$ cat src/rtl/tdm_demux_1_to_2_pkg.sv
// Shared definitions for the 1-to-2 TDM demultiplexer.
//   DEFAULT_WIDTH : default bits per channel word
//   state_t       : controller state encoding (IDLE / COLLECT)
package tdm_demux_1_to_2_pkg;

    localparam int DEFAULT_WIDTH = 8;

    typedef enum logic {
        IDLE    = 1'b0,
        COLLECT = 1'b1
    } state_t;

    // Channel a slot is routed to: even slots to channel 0, odd to channel 1.
    function automatic logic slot_channel(input logic slot_lsb);
        return slot_lsb;
    endfunction

endpackage

$ cat src/rtl/tdm_demux_1_to_2_shift_in_reg.sv
// MSB-first serial-in / parallel-out shift register for one channel.
//   CLK : clock
//   RST : synchronous active-high reset, clears Q
//   EN  : shift D in at the LSB end this cycle
//   CLR : discard the held word; combined with EN the new word starts with D
//   D   : serial data bit
//   Q   : parallel word, first bit shifted in ends up at bit WIDTH-1
module shift_in_reg #(
    parameter int WIDTH = 8
) (
    input  logic             CLK,
    input  logic             RST,
    input  logic             EN,
    input  logic             CLR,
    input  logic             D,
    output logic [WIDTH-1:0] Q
);

    logic [WIDTH-1:0] q_r;

    // Shift register update; CLR+EN restarts the word with D as its first bit.
    always_ff @(posedge CLK) begin
        if (RST) begin
            q_r <= {WIDTH{1'b0}};
        end else if (CLR) begin
            q_r <= EN ? {{(WIDTH-1){1'b0}}, D} : {WIDTH{1'b0}};
        end else if (EN) begin
            q_r <= {q_r[WIDTH-2:0], D};
        end else begin
            q_r <= q_r;
        end
    end

    assign Q = q_r;

endmodule

$ cat src/rtl/tdm_demux_1_to_2.sv
// 1-to-2 time-division demultiplexer. A serial stream with channel 0 and
// channel 1 bits interleaved is split into two WIDTH-bit words, MSB first.
// FRAME (qualified by DIN_VALID) marks slot 0 of a 2*WIDTH-slot frame.
//   CLK       : clock
//   RST       : synchronous active-high reset
//   DIN       : serial TDM data bit
//   DIN_VALID : DIN carries a bit this cycle
//   FRAME     : this valid bit is slot 0 of a new frame
//   SEL       : channel the next accepted bit is routed to
//   OUT0/OUT1 : last completed channel-0 / channel-1 words
//   OUT_VALID : one-cycle pulse when OUT0/OUT1 are updated
//   FRAME_ERR : one-cycle pulse when a frame is aborted by an early FRAME
module tdm_demux_1_to_2
    import tdm_demux_1_to_2_pkg::*;
#(
    parameter int WIDTH = DEFAULT_WIDTH
) (
    input  logic             CLK,
    input  logic             RST,
    input  logic             DIN,
    input  logic             DIN_VALID,
    input  logic             FRAME,
    output logic             SEL,
    output logic [WIDTH-1:0] OUT0,
    output logic [WIDTH-1:0] OUT1,
    output logic             OUT_VALID,
    output logic             FRAME_ERR
);

    localparam int              CW       = $clog2(2 * WIDTH);
    localparam logic [CW-1:0]   CNT_ZERO = {CW{1'b0}};
    localparam logic [CW-1:0]   CNT_ONE  = CW'(1);
    localparam logic [CW-1:0]   CNT_LAST = CW'(2 * WIDTH - 1);

    state_t           state_r, state_s;
    logic [CW-1:0]    cnt_r, cnt_s;
    logic             sel_r, sel_s;
    logic             en0_s, en1_s, clr_s, done_s, abort_s;
    logic [WIDTH-1:0] q0_s, q1_s;
    logic [WIDTH-1:0] out0_r, out1_r;
    logic             out_valid_r, frame_err_r;

    // Next-state, slot counter and shift-enable decode.
    always_comb begin
        state_s = state_r;
        cnt_s   = cnt_r;
        en0_s   = 1'b0;
        en1_s   = 1'b0;
        clr_s   = 1'b0;
        done_s  = 1'b0;
        abort_s = 1'b0;
        case (state_r)
            IDLE: begin
                if (DIN_VALID && FRAME) begin
                    clr_s   = 1'b1;
                    en0_s   = 1'b1;
                    cnt_s   = CNT_ONE;
                    state_s = COLLECT;
                end else begin
                    state_s = IDLE;
                end
            end
            COLLECT: begin
                if (DIN_VALID && FRAME) begin
                    // Early FRAME: drop partial words, this bit is the new slot 0.
                    abort_s = 1'b1;
                    clr_s   = 1'b1;
                    en0_s   = 1'b1;
                    cnt_s   = CNT_ONE;
                end else if (DIN_VALID && (cnt_r == CNT_LAST)) begin
                    // Final slot is captured directly into OUT1, no shift needed.
                    done_s  = 1'b1;
                    cnt_s   = CNT_ZERO;
                    state_s = IDLE;
                end else if (DIN_VALID) begin
                    en0_s   = (slot_channel(cnt_r[0]) == 1'b0);
                    en1_s   = (slot_channel(cnt_r[0]) == 1'b1);
                    cnt_s   = cnt_r + CNT_ONE;
                end else begin
                    state_s = COLLECT;
                end
            end
            default: begin
                state_s = IDLE;
                cnt_s   = CNT_ZERO;
            end
        endcase
        sel_s = (state_s == COLLECT) ? cnt_s[0] : 1'b0;
    end

    // Controller state, slot counter and routing select registers.
    always_ff @(posedge CLK) begin
        if (RST) begin
            state_r <= IDLE;
            cnt_r   <= CNT_ZERO;
            sel_r   <= 1'b0;
        end else begin
            state_r <= state_s;
            cnt_r   <= cnt_s;
            sel_r   <= sel_s;
        end
    end

    // Output words and completion / abort pulses.
    always_ff @(posedge CLK) begin
        if (RST) begin
            out0_r      <= {WIDTH{1'b0}};
            out1_r      <= {WIDTH{1'b0}};
            out_valid_r <= 1'b0;
            frame_err_r <= 1'b0;
        end else begin
            out_valid_r <= done_s;
            frame_err_r <= abort_s;
            if (done_s) begin
                out0_r <= q0_s;
                out1_r <= {q1_s[WIDTH-2:0], DIN};
            end else begin
                out0_r <= out0_r;
                out1_r <= out1_r;
            end
        end
    end

    shift_in_reg #(.WIDTH(WIDTH)) u_ch0 (
        .CLK (CLK),
        .RST (RST),
        .EN  (en0_s),
        .CLR (clr_s),
        .D   (DIN),
        .Q   (q0_s)
    );

    shift_in_reg #(.WIDTH(WIDTH)) u_ch1 (
        .CLK (CLK),
        .RST (RST),
        .EN  (en1_s),
        .CLR (clr_s),
        .D   (DIN),
        .Q   (q1_s)
    );

    assign SEL       = sel_r;
    assign OUT0      = out0_r;
    assign OUT1      = out1_r;
    assign OUT_VALID = out_valid_r;
    assign FRAME_ERR = frame_err_r;

endmodule

$ cat config.mk
export PLATFORM = asap7
export DESIGN_NAME = tdm_demux_1_to_2
export DESIGN_NICKNAME = d
export VERILOG_FILES = /design/src/rtl/tdm_demux_1_to_2_pkg.sv /design/src/rtl/tdm_demux_1_to_2_shift_in_reg.sv /design/src/rtl/tdm_demux_1_to_2.sv
export SDC_FILE = /design/constraint.sdc
export NUM_CORES = 1
export LEC_CHECK = 0
export ABC_AREA = 1
export BUFFER_PORTS_ARGS = -buffer_cell BUFx2_ASAP7_75t_R
export CELL_PAD_IN_SITES_DETAIL_PLACEMENT = 2
export CELL_PAD_IN_SITES_GLOBAL_PLACEMENT = 2
export CORE_MARGIN = 1
export CORE_UTILIZATION = 38
export CORNER = TC
export CTS_BUF_LIST = BUFx16f_ASAP7_75t_R
export DETAILED_ROUTE_END_ITERATION = 8
export PLACE_DENSITY_LB_ADDON = 0.1
export SLEW_MARGIN = 15
export SYNTH_ARGS = -nofsm -noshare
export SYNTH_HDL_FRONTEND = slang
export SYNTH_SLANG_ARGS = --single-unit
$ cat constraint.sdc
# times in ps, capacitances in fF
create_clock -name CLK -period 300 [get_ports CLK]
set_input_delay 60 -clock CLK [delete_from_list [all_inputs] [get_ports CLK]]
set_output_delay 60 -clock CLK [all_outputs]
set_load 5 [all_outputs]
==> Yosys cells after proc, flatten, opt, wreduce, memory -nomap -nowiden <==
Index checks and enable logic that the tools add are counted.
{ "word_totals": {"ff_bits": 39, "out_inout_bits": 19, "inputBits": 5} }
{ "classes": {"eq_ne": 3, "n_bitwise": 3, "n_addsub": 1, "reduce_logical": 7, "n_mux": 26} }
{ "op_table": {"columns": ["operator", "n"], "rows": [
  ["$mux W4", 4],
  ["$mux W8", 2],
  ["$mux W1", 15],
  ["$mux W7", 2],
  ["$pmux W4 S2", 1],
  ["$add A4 B1 Y4 const B", 1],
  ["$eq A4 B4 Y1 const B", 1],
  ["$ne A4 B2 Y1 const B", 1],
  ["$pmux W1 S2", 2],
  ["$reduce_bool A2 Y1", 2],
  ["$reduce_or A2 Y1", 2],
  ["$not A1 Y1", 3],
  ["$logic_and A1 B1 Y1", 2],
  ["$ne A2 B2 Y1 const B", 1],
  ["$reduce_and A2 Y1", 1]
]} }

==> Logic depth before layout (Yosys ltp) <==
Gate-level depths: netlist (run 1).
{ "depth": {"ltp_word": 7, "mapped_depth": 7, "ltp_nobuf": 6} }

==> Modules after synthesis <==
Synthesis (run 1) repeated with hierarchy kept, for this count alone.
{ "unflattened": {"cells_unflattened": 239, "hier_area_um2": 30.268} }
{ "by_module_without_submodules": {"columns": ["mod", "seq_area_each_um2", "cells_per_inst", "n_inst", "area_each_um2"], "rows": [
  ["tdm_demux_1_to_2", 6.998, 135, 1, 17.875],
  ["shift_in_reg", 2.333, 52, 2, 6.196]
]} }

==> Worst setup path before layout (run 1) <==
OpenSTA, ideal clock, no wires.
{ "synth_timing": {"kind": "reg2reg", "start": "reg cnt_r[0]", "end": "reg u_ch0.q_r[3], in the netlist u_ch0.Q[3]", "required_time_ps": 281.7, "path_stages_with_launch": 6, "n_path_buf": 0, "arrival_time_ps": 205.3, "setup_slack_ps": 76.4, "cell_sequence": "DFFHQNx1 > INVx1 > NOR2x2 > INVx1 > OA21x2 > OA21x2"} }
{ "synth_between": {"elab_chain_len": 6} }
{ "synth_lines": {"columns": ["item", "line", "text"], "rows": [
  ["from (decl)", "tdm_demux_1_to_2.sv:36", "logic [CW-1:0] cnt_r, cnt_s;"],
  ["from (signal assigned)", "tdm_demux_1_to_2.sv:99", "cnt_r <= cnt_s;"],
  ["$eq A4 B4 Y1 or $not A1 Y1 (tied branches)", "tdm_demux_1_to_2.sv:70, tdm_demux_1_to_2.sv:76", null],
  ["$logic_and A1 B1 Y1 or $mux W1 (tied branches)", "tdm_demux_1_to_2.sv:70, tdm_demux_1_to_2.sv:75", null],
  ["$mux W1 *", "tdm_demux_1_to_2.sv:70", "end else if (DIN_VALID && (cnt_r == CNT_LAST)) begin"],
  ["$mux W1 *", "tdm_demux_1_to_2.sv:64", "if (DIN_VALID && FRAME) begin"],
  ["$pmux W1 S2 *", "tdm_demux_1_to_2.sv:52", "case (state_r)"],
  ["$reduce_bool A2 Y1 (no line) *", null, null],
  ["to (signal assigned)", "tdm_demux_1_to_2_shift_in_reg.sv:26", "q_r <= EN ? {{(WIDTH-1){1'b0}}, D} : {WIDTH{1'b0}};"],
  ["to (signal assigned)", "tdm_demux_1_to_2_shift_in_reg.sv:28", "q_r <= {q_r[WIDTH-2:0], D};"],
  ["to (signal assigned)", "tdm_demux_1_to_2_shift_in_reg.sv:30", "q_r <= q_r;"],
  ["to (decl)", "tdm_demux_1_to_2_shift_in_reg.sv:19", "logic [WIDTH-1:0] q_r;"]
]} }
Mark *: on every way between the ends. The rest lies on a longest branch, timed or not.
A chain may end at the register's enable or synchronous reset.

==> Final worst setup path (run 1) <==
{ "layout_timing": {"start": "reg cnt_r[0]", "end": "reg u_ch1.q_r[3], in the netlist u_ch1.Q[3]"} }
{ "layout_between": {"elab_chain_len": 6} }
{ "layout_lines": {"columns": ["item", "line"], "rows": [
  ["$eq A4 B4 Y1", "tdm_demux_1_to_2.sv:70"],
  ["$logic_and A1 B1 Y1", "tdm_demux_1_to_2.sv:70"],
  ["$mux W1 *", "tdm_demux_1_to_2.sv:70"],
  ["$mux W1 *", "tdm_demux_1_to_2.sv:64"],
  ["$mux W1 *", "tdm_demux_1_to_2.sv:52"],
  ["$reduce_bool A2 Y1 (no line) *", null],
  ["to (signal assigned)", "tdm_demux_1_to_2_shift_in_reg.sv:26"],
  ["to (signal assigned)", "tdm_demux_1_to_2_shift_in_reg.sv:28"],
  ["to (signal assigned)", "tdm_demux_1_to_2_shift_in_reg.sv:30"],
  ["to (decl)", "tdm_demux_1_to_2_shift_in_reg.sv:19"]
]} }
Marked as above.

==> results.cfg, run 1 <==
[worst_setup_path]
cp_num_buf_inv = 1
critical_path_arrival_ps = 291
worstPathCellList = NOR3x1, NAND2x1, BUFx6f, AOI21x1, NAND2x1, AOI21x1
required_ps = 330
cpPeakStageDelay_ps = 70
path_delay_family = simple AND/OR/NAND/NOR gates
cpMaxStageDelayCell = DFFHQNx1
cp-start-kind = flop
end_kind = flop
cp_max_fo = 38
criticalPathCategory = flop to flop

[sta]
max_freq_mhz = 3841
period_minus_slack_ps = 260.4
rsz0062_at_grt = false
skew_ps = 2.643
setup_tns_ps = 0
slew-limit-headroom_pct = 65.76
worst_pin_slew_ps = 109.6
setup_viol = 0
period_share_pct = 86.79
finalHoldViolCount = 0
maxSlewViolCount = 0
setup_ws_ps = 39.63

[synthesis]
ys_seq_area_share_pct = 42.67
ys_warn_count = 1
synthTopCellsByArea = DFFHQNx1 43%, AOI21x1 11%, OAI21x1 7.9%, INVx1 6.9%, OA21x2 6.5%
synth_cell_type_count = 21
syn_inst = 209
syn-cell-area_um2 = 26.65
yosysTopAreaCell = DFFHQNx1
avgSynthCellArea_um2 = 0.1275
ys_ff_latch = 39
synth.top_cell.area_share_pct = 42.67
syn_nets = 214

[cells_and_area]
antenna_cells = 0
layout_common_cells = 42 x INVx1, 39 x DFFHQNx1, 25 x AOI21x1
final_common_cell = INVx1
nNetsFinal = 237
final_area_um2 = 31.38
drive_gt1_share_pct = 25.86
area_delta_synth_final_pct = 17.73
nFillCells = 435

[drt]
dr_wl_m3_um = 238
routedWlPerCell_um = 1.589
via_per_inst = 5.699
via_count = 1664
dr_wl_m4_um = 25
finalWirelength_um = 464
remaining_drc_errors = 0
drtAntennaViolNets = 0
drt_iter0_markers = 17
drtPass1Iterations = 2
m2Wirelength_um = 189

[clock_tree]
cts_made_buffers = 5
cts_num_sinks = 39
cts-resized-gates = 0
cts_hold_buffers = 0
cts-root-buf = BUFx16f
clk_path_buf_depth = 2
clock_latency_ps = 40
cts_post_setup_buffers_inserted = 0
path_clk_slew_ps = 10
htreeDepth = 2
cts_tree = built

[power_and_ir_drop]
p_total_uw = 360.0
p_leak_nw = 28.81
power_density_mw_per_mm2 = 11480
vdd_drop_max_mv = 3.684

[die]
die_x_um = 10.37
dieHeight_um = 10.37
initial_core_util_pct = 39.57
die-area_um2 = 107.6
io_pins = 24
core_um2 = 67.36
placementRows = 30

[grt]
overflow = 0
grt.total_usage_pct = 5.736
grt_pass1_wl_um = 807
grt_pass1_vias = 1746
grt_max_degree = 39

[run_status]
status = complete, no violations

[job]
drv_cap = 0

[place]
dp_hpwl_um = 355.8
place.gp.congestion = 0.5047
port-buffer-count = 23
pre_cts_ws_ps = 36.97
place_area_um2 = 29.66

[min_path]
hold_class = input pin to flop
-- synthesized netlist by cell type (all sizes together) --
master	count
OR2	1
INV	43
BUF	10
AND3	2
NAND3	7
OR3	16
OA211	1
OAI21	18
NAND2	14
NOR3	1
AO21	1
AND2	3
NOR2	11
DFFHQN	39
AOI21	25
OA21	17
-- report_power, final --
part           total (mW)  switching, mW  internal, mW
Sequential          0.161        0.00209         0.159
Clock               0.178         0.0613         0.117
Combinational      0.0211         0.0143       0.00672
-- tightest hold or removal path: cells and delay by family --
family          cells  cell delay, ps
buf+inv             1              19
compound gates      1              13
simple gates        1               9
-- kinds of logic (layout without fill, tap and decap cells) --
group                  after synthesis  in the layout  share of synthesized area (%)
DFF                                 39             39                          42.67
and+or+nand+nor                     55             55                          21.12
AOI/OAI and AO/OA                   62             62                          26.09
buffers and inverters               53             76                          10.12
-- per-stage QoR --
step           utilization, %  instances  hold slack (ps)
2_1_floorplan               -        209            64.77
3_3_place_gp            44.03        285            63.02
3_5_place_dp            44.03        285            63.58
4_1_cts                 46.58        292            50.63
5_1_grt                 46.58        292            50.72
6_report                46.58        292            50.49
-- state kept, by name, indices dropped and copies added, names as in the netlist --
signal,count
u_ch0.Q,8
FRAME_ERR,1
OUT_VALID,1
u_ch1.Q,7
SEL,1
cnt_r,4
OUT1,8
OUT0,8
state_r,1
-- path summary, 6_finish.rpt --
check | from | slack (ps) | endpoint | cells after the start
max | cnt_r[0] | 40 | u_ch1.Q[3] | 6
min | DIN | 50 | OUT1[0] | 3
max reg2reg | cnt_r[0] | 40 | u_ch1.Q[3] | 6
min reg2reg | OUT1[3] | 63 | OUT1[3] | 3
-- routing by layer --
layer | up-vias | share of wire [%] | global-route usage, %
M7 | - | 0 | 0
M6 | 0 | 0 | 0
M5 | 0 | 2.2 | 1.547
M4 | 13 | 5.4 | 2.231
M3 | 38 | 51 | 11.93
M2 | 906 | 41 | 12.05
M1 | 707 | - | -
-- cell type report --
type | instances | area, µm² | area share, %
Timing Repair Buffer | 26 | 2.056 | 6.552
Clock inverter | 2 | 0.1166 | 0.3717
Clock buffer | 5 | 1.604 | 5.112
Multi-Input combinational cell | 117 | 12.58 | 40.10
Tap cell | 60 | 1.750 | 5.576
Inverter | 43 | 1.895 | 6.041
Sequential cell | 39 | 11.37 | 36.25
Note: power is estimated with default switching activity, not from simulation.
==> inputs of run 2 (changes only) <==
Settings changed: CORE_UTILIZATION 38 to 39, CTS_BUF_LIST BUFx16f_ASAP7_75t_R to BUFx8_ASAP7_75t_R.
==> run 2 against run 1 <==
Via count grew 1.7%. Clock power shrank 38%. Highest routed layer unchanged. Clock skew shrank 0.33 ps. Flip-flop and latch count is the same. Fmax grew 6.4%. Sequential power is essentially flat. Critical path depth shrank 1. Non-clock buffer count grew 1. Largest power group is now registers.
==> results.cfg, run 2 (synthesis gave the netlist of run 1 again) <==
[run_status]
status = complete, no violations

[grt]
grt_pass1_wl_um = 800
grt.total_usage_pct = 5.830
grt_max_degree = 32
overflow = 0
grt_pass1_vias = 1734

[die]
dieHeight_um = 10.27
initial_core_util_pct = 40.09
die_x_um = 10.27
placementRows = 30
core_um2 = 66.48
io_pins = 24
die-area_um2 = 105.4

[cells_and_area]
antenna_cells = 0
final_common_cell = INVx1
area_delta_synth_final_pct = 15.21
utilization_pct = 46.18
nNetsFinal = 238
nFillCells = 458
layout_common_cells = 44 x INVx1, 39 x DFFHQNx1, 25 x AOI21x1
area.sequential_um2 = 11.37
multi_input_area_um2 = 12.58
drive_gt1_share_pct = 25.64

[sta]
max_freq_mhz = 4087
worst_pin_slew_ps = 99.40
period_minus_slack_ps = 244.7
rsz0062_at_grt = false
setup_viol = 0
period_share_pct = 81.57
setup_tns_ps = 0
slew-limit-headroom_pct = 68.94
skew_ps = 2.311
maxSlewViolCount = 0
finalHoldViolCount = 0
whs_ps = 33.77

[drt]
via_count = 1693
routedWlPerCell_um = 1.612
remaining_drc_errors = 0
via_per_inst = 5.759
drtPass1Iterations = 2
finalWirelength_um = 474
drtAntennaViolNets = 0
drt_iter0_markers = 10

[power_and_ir_drop]
vdd_drop_max_mv = 2.947
power_density_mw_per_mm2 = 9502
power_frac_seq_pct = 54.7
comb_power_share_pct = 7.3
switching_share_pct = 23.56
pwr-share-clk_pct = 38.0
p_int_uw = 223.0
switchingPower_uw = 68.74
p_leak_nw = 27.45

[worst_setup_path]
cp_max_fo = 23
cp-start-kind = flop
end_kind = flop
required_ps = 333
critical_path_arrival_ps = 277
criticalPathCategory = flop to flop

[place]
port-buffer-count = 23
place.gp.congestion = 0.5075
dp_hpwl_um = 359.2

[clock_tree]
cts-root-buf = BUFx8
cts_num_sinks = 39
cts_tree = built
path_clk_slew_ps = 15
clock_latency_ps = 48
cts-resized-gates = 0
htreeDepth = 2
clk_path_buf_depth = 2
cts_post_setup_buffers_inserted = 0
cts_made_buffers = 5
cts_hold_buffers = 0

[job]
drv_cap = 0

[min_path]
hold_class = input pin to flop
## run 2: changes by cell type in the layout (fill, tap and decap cells not counted), sizes merged
cell | before | now
BUF | 31 | 32
INV | 45 | 46
## run 2: power groups by stage
stage	combinational, mW	clock (mW)	sequential (mW)
3_5_place_dp	0.0214	0	0.165
6_report	0.0212	0.111	0.160
3_3_place_gp	0.0210	0	0.165
4_1_cts	0.0215	0.113	0.160
2_1_floorplan	0.0177	0	0.164
5_1_grt	0.0225	0.118	0.159
## run 2: critical path, cell delays in order, from the launching register on
cell and delay (ps):
DFFHQNx1 70, NOR3x1 27, NAND2x1 24, BUFx3 47
OR3x1 42, AOI21x1 13
## run 2: final cells by class
cell class	count	area share, %
Multi-Input combinational cell	117	40.98
Sequential cell	39	37.04
Timing Repair Buffer	27	6.790
Inverter	43	6.173
Tap cell	60	5.698
Clock buffer	5	2.849
Clock inverter	3	0.4748
## run 2: per-stage QoR
stage	cells	total power [mW]	area [µm²]	worst slack, ps
final	294	0.2918	30.71	55.30
after global routing	294	0.2994	30.71	47.16
after CTS	294	0.2941	30.71	56.27
after detailed placement	286	0.1860	29.68	46.97
after global placement	286	0.1856	29.68	51.06
after floorplan	209	0.1819	26.65	76.38
## run 2: path summary, 6_finish.rpt
check | startpoint | slack (ps) | cells after the start | endpoint
setup / recovery | cnt_r[0] | 55 | 5 | OUT1[2]
hold / removal | RST | 34 | 2 | cnt_r[0]
setup reg to reg | cnt_r[0] | 55 | 5 | OUT1[2]
hold reg to reg | OUT1[5] | 63 | 3 | OUT1[5]
## run 2: layer usage
metal	routed length (µm)	GRT usage, %	vias to the layer above
M1	-	-	710
M2	212	13.07	919
M3	228	11.13	47
M4	20	2.171	17
M5	12	2.103	0
M6	0	0	0
M7	0	0	-
